## config.mk

```make
export PLATFORM = asap7
export DESIGN_NAME = calc_alu_seq
export DESIGN_NICKNAME = d
export VERILOG_FILES = /design/src/rtl/calc_alu_seq.sv
export SDC_FILE = /design/constraint.sdc
export NUM_CORES = 1
export LEC_CHECK = 0
export ABC_AREA = 1
export BUFFER_PORTS_ARGS = -buffer_cell BUFx4_ASAP7_75t_R
export CORE_ASPECT_RATIO = 0.6
export CORE_MARGIN = 0.75
export CORE_UTILIZATION = 40
export CORNER = WC
export CTS_CLUSTER_DIAMETER = 25
export CTS_CLUSTER_SIZE = 24
export DETAILED_ROUTE_END_ITERATION = 7
export PLACE_DENSITY = 0.65
export SYNTH_ARGS = -nofsm -noshare
export SYNTH_HDL_FRONTEND = slang
export SYNTH_SLANG_ARGS = --single-unit
```

## constraint.sdc

```tcl
# times in ps, capacitances in fF
create_clock -name clk -period 594 [get_ports clk]
set_input_delay 0 -clock clk [delete_from_list [all_inputs] [get_ports clk]]
set_output_delay 0 -clock clk [all_outputs]
set_load 3 [all_outputs]
```

## src/rtl/calc_alu_seq.sv

```systemverilog
// Sequential add/sub/mul ALU with a valid/ready request and result handshake.
// Define CALC_ALU_MUL_EN to build the shift-add multiplier; otherwise op 10 is reserved.
module calc_alu_seq #(
  parameter int unsigned WIDTH = 4,
  parameter int unsigned RES_W = 2 * WIDTH + 1
) (
  input  logic             clk,
  input  logic             rst_n,
  input  logic             in_valid,
  output logic             in_ready,
  input  logic [WIDTH-1:0] operand1,
  input  logic [WIDTH-1:0] operand2,
  input  logic [1:0]       op,
  output logic             out_valid,
  input  logic             out_ready,
  output logic [RES_W-1:0] result,
  output logic             flag_zero,
  output logic             flag_neg,
  output logic             err
);

  localparam logic [1:0] OpAdd = 2'b00;
  localparam logic [1:0] OpSub = 2'b01;

`ifdef CALC_ALU_MUL_EN
  localparam logic [1:0] OpMul = 2'b10;
  localparam int unsigned CntW = $clog2(WIDTH + 1);

  typedef enum logic [1:0] {
    StIdle = 2'd0,
    StCalc = 2'd1,
    StDone = 2'd2
  } state_e;

  logic [RES_W-1:0] mcand_q;
  logic [WIDTH-1:0] mplier_q;
  logic [RES_W-1:0] acc_q;
  logic [CntW-1:0]  cnt_q;
  logic             alu_mul;
`else
  typedef enum logic [1:0] {
    StIdle = 2'd0,
    StDone = 2'd2
  } state_e;
`endif

  state_e           state_q;
  logic [RES_W-1:0] alu_res;
  logic             alu_err;

  assign in_ready = (state_q == StIdle);

  // Single-cycle ops are resolved straight from the request inputs at accept.
  always_comb begin
    alu_res = '0;
    alu_err = 1'b0;
`ifdef CALC_ALU_MUL_EN
    alu_mul = 1'b0;
`endif
    unique case (op)
      OpAdd: alu_res = RES_W'(operand1) + RES_W'(operand2);
      OpSub: alu_res = RES_W'(operand1) - RES_W'(operand2);
`ifdef CALC_ALU_MUL_EN
      OpMul: alu_mul = 1'b1;
`endif
      default: alu_err = 1'b1;
    endcase
  end

  always_ff @(posedge clk or negedge rst_n) begin
    if (!rst_n) begin
      state_q   <= StIdle;
      out_valid <= 1'b0;
      result    <= '0;
      flag_zero <= 1'b0;
      flag_neg  <= 1'b0;
      err       <= 1'b0;
`ifdef CALC_ALU_MUL_EN
      mcand_q   <= '0;
      mplier_q  <= '0;
      acc_q     <= '0;
      cnt_q     <= '0;
`endif
    end else begin
      unique case (state_q)
        StIdle: begin
          if (in_valid) begin
`ifdef CALC_ALU_MUL_EN
            if (alu_mul) begin
              state_q  <= StCalc;
              mcand_q  <= RES_W'(operand1);
              mplier_q <= operand2;
              acc_q    <= '0;
              cnt_q    <= '0;
            end else
`endif
            begin
              state_q   <= StDone;
              out_valid <= 1'b1;
              result    <= alu_res;
              flag_zero <= (alu_res == '0);
              flag_neg  <= alu_res[RES_W-1];
              err       <= alu_err;
            end
          end
        end
`ifdef CALC_ALU_MUL_EN
        // WIDTH shift-add steps, then one cycle to publish the product.
        StCalc: begin
          if (cnt_q == CntW'(WIDTH)) begin
            state_q   <= StDone;
            out_valid <= 1'b1;
            result    <= acc_q;
            flag_zero <= (acc_q == '0);
            flag_neg  <= acc_q[RES_W-1];
            err       <= 1'b0;
          end else begin
            if (mplier_q[0]) acc_q <= acc_q + mcand_q;
            mcand_q  <= mcand_q << 1;
            mplier_q <= mplier_q >> 1;
            cnt_q    <= cnt_q + CntW'(1);
          end
        end
`endif
        StDone: begin
          if (out_ready) begin
            state_q   <= StIdle;
            out_valid <= 1'b0;
          end
        end
        default: state_q <= StIdle;
      endcase
    end
  end

endmodule
```

After elaboration in Yosys (flattened, before gate mapping):

Cells that the tools add are included.

* input port bits: 14
* bits in registers: 15
* word-level logic and storage cells: 28
* output and inout bits: 14

* add/sub/neg operators: 2
* equality and inequality tests: 4
* multiplexer cells: 8
* reduce and logical (&&, ||, !) cells: 8

Operator list (number)
* $pmux W9 S2: 1
* $logic_not A9 Y1: 1
* $add A4 B4 Y5: 1
* $sub A4 B4 Y5: 1
* $logic_not A2 Y1: 2
* $mux W2: 2
* $ne A2 B2 Y1 const B: 2
* $pmux W2 S2: 1
* $reduce_and A2 Y1: 2
* $mux W1: 3
* $reduce_and A3 Y1: 1
* $eq A2 B1 Y1 const B: 1
* $eq A2 B2 Y1 const B: 1
* $pmux W1 S2: 1
* $reduce_bool A2 Y1: 1
* $reduce_or A2 Y1: 1

Longest topological paths before layout:

Gate-level depths: netlist of the first run.

* depth in word-level cells: 3
* depth in mapped cells: 9
* mapped depth without buffers: 9

Worst setup path before layout of the first run:

Ideal clock, no wire load.

* kind: reg-to-reg
* from: register, netlist name out_valid
* to: register flag_zero
* setup time: 36.7 ps
* required time: 557.3 ps
* slack: 254.5 ps
* stages on the path, launching flop included: 6
* data arrival time: 302.9 ps
* path buffers: 1
* cell sequence: DFFASRHQNx1 -> NAND2x1 -> BUFx2 -> AND2x2 -> INVx1 -> OAI21x1

RTL lines
* end signal, assigned: line 101 `flag_zero <= (alu_res == '0);`
* end, declared: line 17 `output logic flag_zero,`

==> results of run 1 <==
## power groups by stage
stage,combinational (uW),sequential [uW],clock [uW]
2_1_floorplan,20.3,16.9,0
3_3_place_gp,30.5,16.8,0
3_5_place_dp,30.7,16.8,0
4_1_cts,31.2,16.6,10.2
5_1_grt,32.7,16.7,11.0
6_report,31.0,16.6,10.1
## critical path: cells and delay by family (launching register included)
kind / cells / cell delay (ps)
AO/OA/AOI/OAI: 2 / 68
flip-flops: 1 / 114
AND/OR/NAND/NOR: 4 / 199
## cells in the mapped netlist
cell type and n:
AO21x1 4, AND2x4 1, XOR2x1 1, AND2x2 7, OAI21x1 11, XOR2x2 2
NAND2x1 10, AOI21x1 8, AOI22x1 1, DFFASRHQNx1 9, AO21x2 1, NOR3x1 1
INVx1 20, NAND3x1 1, TIEHIx1 1, FAx1 2, NOR2x1 11, OA21x2 1
BUFx2 5, NAND2x2 4, INVx2 3, INVx3 3
## cell type report
class / count / area, um^2
clock buffer: 4 / 0.292
tie: 9 / 0.394
sequential: 9 / 3.41
fill: 156 / 12.4
timing repair buffer: 32 / 3.12
tap: 30 / 0.875
multi-input combinational: 66 / 7.32
inverter: 26 / 1.27
## per-layer routing
layer / vias to the layer above / track usage (%)
M2: 465 / 13.4
M6: 0 / 0
M7: - / 0
M5: 0 / 1.41
M3: 44 / 10.1
M1: 381 / -
M4: 16 / 3.07
## state kept, by name, summed over array words and instances, names as in the netlist
name       cells
flag_zero      1
out_valid      1
result         6
err            1
## kinds of logic after synthesis
logic type | Yosys count
XOR/XNOR | 3
AO/OA/AOI/OAI | 26
AND/OR/NAND/NOR | 35
other | 1
flip-flops | 9
adder cells (fa/ha/maj) | 2
buffers and inverters | 31
## path summary, 6_finish.rpt
kind / start / to / slack (ps) / cells past startpoint
setup / recovery: out_valid$_DFFE_PN0P_ / flag_zero$_DFFE_PN0P_ / 206 / 6
hold / removal: out_ready / out_valid$_DFFE_PN0P_ / 8 / 4
setup reg to reg: out_valid$_DFFE_PN0P_ / flag_zero$_DFFE_PN0P_ / 206 / 6
hold reg to reg: result[1]$_DFFE_PN0P_ / result[1]$_DFFE_PN0P_ / 85 / 1
max in group asynchronous: rst_n / out_valid$_DFFE_PN0P_ / 553 / 4
min in group asynchronous: rst_n / flag_zero$_DFFE_PN0P_ / 18 / 4
## per-stage QoR
stage | cells | worst slack, ps
6_report | 176 | 206
5_1_grt | 176 | 188
4_1_cts | 176 | 205
3_5_place_dp | 167 | 208
3_3_place_gp | 167 | 215
2_1_floorplan | 115 | 254
==> summary.txt, run 1 <==
WL/cell = 1.22 um
Vias in the first global route = 933
IO Pins = 28
HP Class = in -> reg
Total global routing overflow = 0
Slew headroom = 46.4%
Synth Instances = 107
Clock Sinks = 9
Tot Pwr = 57.7 uW
Clock buffers created by TritonCTS = 3
Netlist cell types = 22
Finished Cell Area = 16.7 um^2
Worst Path Arrival = 438 ps
Initial Utilization = 42.7%
Comb power frac = 53.7%
DR iter-0 viols = 3
Hold_buf cts = 5
Total negative slack = 0 ps
CP peak stage delay = 114 ps
Clock buffer depth = 2
Vias/cell = 5.15
Net Sw Frac = 39.3%
Most common cell after layout, fill and taps aside = BUFx4
CTS H-Tree Depth = 1
Cell mode on critical path = NAND2x1
Pwr dens = 3460 nW/um^2
Post-layout util = 57.3%
Worst skew pair latency = 57 ps
GPL Wtd Cong = 0.511
Synth Cell Area = 12.4 um^2
Internal cell power = 34.8 uW
Clock skew = 2.75 ps
Final worst-path cycle share = 65.3%
Wire length on M4 = 20 um
Simple-gate share of the synthesized area = 28.2%
Fin nets = 163
Synth area leaders = DFFASRHQNx1, OAI21x1, NOR2x1
Adder-cell area share of the yosys netlist = 3.29%
Post-synthesis xor/xnor area fraction = 4.00%
Leakage = 0.178 uW
DP Area = 16.0 um^2
DP Wirelength = 191 um
Number of iterations in the first detailed-routing pass = 2
Setup Fix Bufs, Post-CTS = 0
YS warnings = 1
Share of the synthesized area in the top cell type = 27.5%
Commonest cells after routing, fill and taps aside = BUFx4, INVx1, NOR2x1, OAI21x1, NAND2x1
Min Hold Slack = 7.97 ps
Biggest area consumer among synthesized cells = DFFASRHQNx1
M3 WL post-DR = 97 um
Die width = 8.69 um
Worst-margin pin slew = 172 ps
Setup Viol. Count Final = 0
Crit-path slowest cell = DFFASRHQNx1
Max Used Layer = M5
Crit path kind = reg -> reg
Final wirelength = 214 um
Largest family of logic cells by synthesized area = simple AND/OR/NAND/NOR gates
Hold Fails Final Rpt = 0
P&R area growth vs syn = 34.4%
Vias = 906
VDD IR max = 0.612 mV
Sequential share of the synthesized area = 27.5%
RSZ-0062 raised after global routing = no
Top achievable clock speed = 2580 MHz
Antenna cells = 0
#FFs+latches synth = 9
Clock Tree Root = BUFx2
Die area = 50.5 um^2
Final Critical Period = 388 ps
Worst path cell trace = NAND2x1 -> AOI21x1 -> NAND3x1 -> NOR3x1 -> NAND2x1 -> OAI21x1
Critical Path Start Type = flop
Global-route wire length before repair = 373 um
CTS tree = done
Req. time, crit path = 645 ps
CP endpoint kind = flop
Placeable Area = 29.1 um^2
Port bufs = 27
Compound-cell area share of the yosys netlist = 23.5%
Worst-path clk slew = 27 ps
Largest net degree at the start of global routing = 14
M2 WL = 89 um
Share of layout cells above drive strength 1 = 39.7%
Worst-path maximum fanout = 13
Final ANT Viol Nets = 0
Max-slew violations = 0
Rows = 15
GR Util All Layers = 5.71%
P_sw = 22.7 uW
Status = finished clean
Clk pwr share = 17.5%
Sequential power share = 28.7%
DRC Markers = 0
Max cap viols = 0
Die Height = 5.81 um
Avg Cell Area, Syn = 0.116 um^2
Post-CTS resize count = 0
No activity file was read; power rests on OpenSTA's default activity.
==> inputs of run 2 (changes only) <==
Settings changed: ABC_AREA 1 to 0, PLACE_DENSITY 0.65 to 0.68.
Clock period 594 ps to 310 ps, I/O delays scaled along.
==> run 2 against run 1 <==
Global-route usage increased by 1.0 points. Wire length increased by 7.5%. Die area decreased by 4.7%. Critical path type unchanged. Synthesized cell count decreased by 11%. Largest cell class unchanged. Maximum frequency increased by 31%. Sequential power increased by 110%. Utilization increased by 2.1 points. Non-clock buffer count increased by 12. Sequential share of layout area about the same. Critical endpoint is now result[2]$_DFFE_PN0P_. Largest power group unchanged. Hold slack got worse by 6.4 ps. Area after synthesis decreased by 6.0%. Combinational power increased by 100%.
==> summary.txt, run 2 <==
Worst-margin pin slew = 92.1 ps (was 172 ps)
Synth Cell Area = 11.7 um^2 (was 12.4 um^2)
CTS tree = done (unchanged)
P&R area growth vs syn = 42.8% (was 34.4%)
Hold Fails Final Rpt = 0 (unchanged)
Crit-path slowest cell = DFFASRHQNx1 (unchanged)
DP Wirelength = 182 um (was 191 um)
Top achievable clock speed = 3390 MHz (was 2580 MHz)
Clock Sinks = 9 (unchanged)
Synth area leaders = DFFASRHQNx1, AO21x1, AND2x2 (was DFFASRHQNx1, OAI21x1, NOR2x1)
Slew headroom = 71.2% (was 46.4%)
Vias = 1,005 (was 906)
VDD IR max = 1.38 mV (was 0.612 mV)
Placed Cells = 161 (was 167)
Die Height = 5.68 um (was 5.81 um)
Share of synthesized registers carrying an async set or reset = 100% (unchanged)
Share of layout cells above drive strength 1 = 51.0% (was 39.7%)
Biggest area consumer among synthesized cells = DFFASRHQNx1 (unchanged)
RSZ-0062 raised after global routing = no (unchanged)
Worst path cell trace = NAND2x1 -> OR3x1 -> OAI21x1 -> BUFx2 (was NAND2x1 -> AOI21x1 -> NAND3x1 -> NOR3x1 -> NAND2x1 -> OAI21x1)
P_sw = 42.1 uW (was 22.7 uW)
Share of the synthesized area in the top cell type = 29.3% (was 27.5%)
YS warnings = 1 (unchanged)
PnR worst setup slack = 14.6 ps (was 206 ps)
Port bufs = 27 (unchanged)
Comb power frac = 53.5% (was 53.7%)
Filler instances = 168 (was 156)
Antenna cells = 0 (unchanged)
Clock skew = 3.68 ps (was 2.75 ps)
Worst skew pair latency = 58 ps (was 57 ps)
Final Critical Period = 295 ps (was 388 ps)
CP top delay family = flip-flops (was simple AND/OR/NAND/NOR gates)
Worst-path clk slew = 29 ps (was 27 ps)
DR iter-0 viols = 31 (was 3)
Internal cell power = 73.8 uW (was 34.8 uW)
Final ANT Viol Nets = 0 (unchanged)
Number of iterations in the first detailed-routing pass = 2 (unchanged)
Setup Viol. Count Final = 0 (unchanged)
DRC Markers = 0 (unchanged)
Max-slew violations = 0 (unchanged)
Worst Path Arrival = 324 ps (was 438 ps)
Netlist cell types = 27 (was 22)
Max cap viols = 0 (unchanged)
Vias in the first global route = 961 (was 933)
Worst-path maximum fanout = 8 (was 13)
HP Class = in -> reg (unchanged)
Pwr dens = 6980 nW/um^2 (was 3460 nW/um^2)
Most frequent cell after synthesis = INVx1 (unchanged)
Largest register by flop count = result (unchanged)
Commonest cells after routing, fill and taps aside = BUFx4, BUFx2, INVx1 (was BUFx4, INVx1, NOR2x1, OAI21x1, NAND2x1)
Synth top cells by count = INVx1, AO21x1, DFFASRHQNx1 (was INVx1, NOR2x1, OAI21x1)
Avg Cell Area, Syn = 0.123 um^2 (was 0.116 um^2)
Synth Instances = 95 (was 107)
Post-Layout Cell Count = 173 (was 176)
Final worst-path cycle share = 95.3% (was 65.3%)
Clock buffers created by TritonCTS = 3 (unchanged)
Die width = 8.47 um (was 8.69 um)
CP endpoint kind = flop (unchanged)
Sequential share of the synthesized area = 29.3% (was 27.5%)
CP peak stage delay = 114 ps (about the same)
Fin nets = 160 (was 163)
Vias/cell = 5.81 (was 5.15)
Most common cell after layout, fill and taps aside = BUFx4 (unchanged)
Buf/Inv on CP = 1 (was 0)
Tot Pwr = 116 uW (was 57.7 uW)
Sequential power share = 29.4% (was 28.7%)
Clk pwr share = 17.1% (was 17.5%)
Clock buffer depth = 2 (unchanged)
Clock Tree Root = BUFx2 (unchanged)
Largest net degree at the start of global routing = 10 (was 14)
Status = finished clean (unchanged)
Rows = 15 (unchanged)
Post-CTS resize count = 0 (unchanged)
WL/cell = 1.33 um (was 1.22 um)
Crit path kind = reg -> reg (unchanged)
Final wirelength = 230 um (was 214 um)
Die area = 48.1 um^2 (was 50.5 um^2)
Req. time, crit path = 339 ps (was 645 ps)
Leakage = 0.179 uW (was 0.178 uW)
Placeable Area = 28.0 um^2 (was 29.1 um^2)
#FFs+latches synth = 9 (unchanged)
Net Sw Frac = 36.3% (was 39.3%)
Critical Path Start Type = flop (unchanged)
Total global routing overflow = 0 (unchanged)
Max FFs per register = 6 (unchanged)
Pre-CTS setup slack = -28.7 ps (was 208 ps)
GPL Wtd Cong = 0.501 (was 0.511)
Global-route wire length before repair = 395 um (was 373 um)
Initial Utilization = 41.7% (was 42.7%)
Most used flip-flop cell after synthesis = DFFASRHQNx1 (unchanged)
GR Util All Layers = 6.76% (was 5.71%)
IO Pins = 28 (unchanged)
CTS H-Tree Depth = 1 (unchanged)
## run 2: changes by cell type after synthesis, moves of 3 or more
cell,delta
NAND2x2,-4
NOR2x1,-9
XNOR2x2,+4
AO21x1,+5
INVx1,-5
OR2x2,+3
OR3x1,+3
NAND2x1,-7
AND3x1,+4
INVx3,-3
OAI21x1,-8
AOI21x1,-4
## run 2: power groups by stage
stage               sequential, uW  clock [uW]  combinational (uW)
floorplan                     34.7           0                39.5
global placement              34.6           0                59.6
detailed placement            34.7           0                60.1
CTS                           34.2        20.1                62.4
global route                  34.7        20.8                65.5
finish                        34.2        19.8                62.2
## run 2: layout make-up
type | count | area [um^2] | area share [%]
sequential | 9 | 3.41 | 20.5
tie | 9 | 0.394 | 2.36
multi-input combinational | 61 | 6.93 | 41.6
clock buffer | 4 | 0.292 | 1.75
inverter | 16 | 0.729 | 4.38
tap | 30 | 0.875 | 5.25
timing repair buffer | 44 | 4.02 | 24.2
## run 2: worst paths after layout
path	from	to	slack, ps	depth (start not counted)
setup / recovery	out_valid$_DFFE_PN0P_	result[2]$_DFFE_PN0P_	15	4
hold / removal	operand1[3]	result[4]$_DFFE_PN0P_	2	4
setup reg to reg	out_valid$_DFFE_PN0P_	result[2]$_DFFE_PN0P_	15	4
hold reg to reg	result[1]$_DFFE_PN0P_	result[1]$_DFFE_PN0P_	83	1
max in group asynchronous	rst_n	result[3]$_DFFE_PN0P_	271	4
min in group asynchronous	rst_n	out_valid$_DFFE_PN0P_	16	4
## run 2: layer usage
layer | track usage (%) | routed length, um
M3 | 14.4 | 113
M4 | 3.13 | 20
M6 | 0 | 0
M7 | 0 | 0
M5 | 1.84 | 10
M2 | 13.5 | 86
## run 2: stage by stage
| stage | instance area [um^2] | TNS [ps] | utilization, % | hold WS [ps] |
|---|---|---|---|---|
| CTS | 16.7 | 0 | 59.5 | 0.307 |
| finish | 16.7 | 0 | 59.5 | 1.59 |
| floorplan | 12.3 | -11.7 | - | -28.2 |
| detailed placement | 15.8 | -73.8 | 56.4 | 6.34 |
| global route | 16.7 | 0 | 59.5 | 1.98 |
| global placement | 15.8 | -64.4 | 56.4 | 5.89 |
## run 2: logic make-up (layout without fill, tap and decap cells)
logic type               Yosys count  after routing  synth area share [%]
XOR/XNOR                           4              4                  5.50
buffers and inverters             24             64                  12.0
adder cells (fa/ha/maj)            4              4                  5.75
flip-flops                         9              9                  29.3
other                              1              9                 0.375
AO/OA/AOI/OAI                     30             30                  29.9
AND/OR/NAND/NOR                   23             23                  17.3
## run 2: timing repair
action,in CTS,in global routing
endpoints found under the hold margin,15,0
setup buffers,0,0
hold buffers,8,0
## run 2: tightest hold or removal path: stages
cell and delay, ps:
BUFx4 31, NOR2x1 17, AOI22x1 20, AOI21x1 15
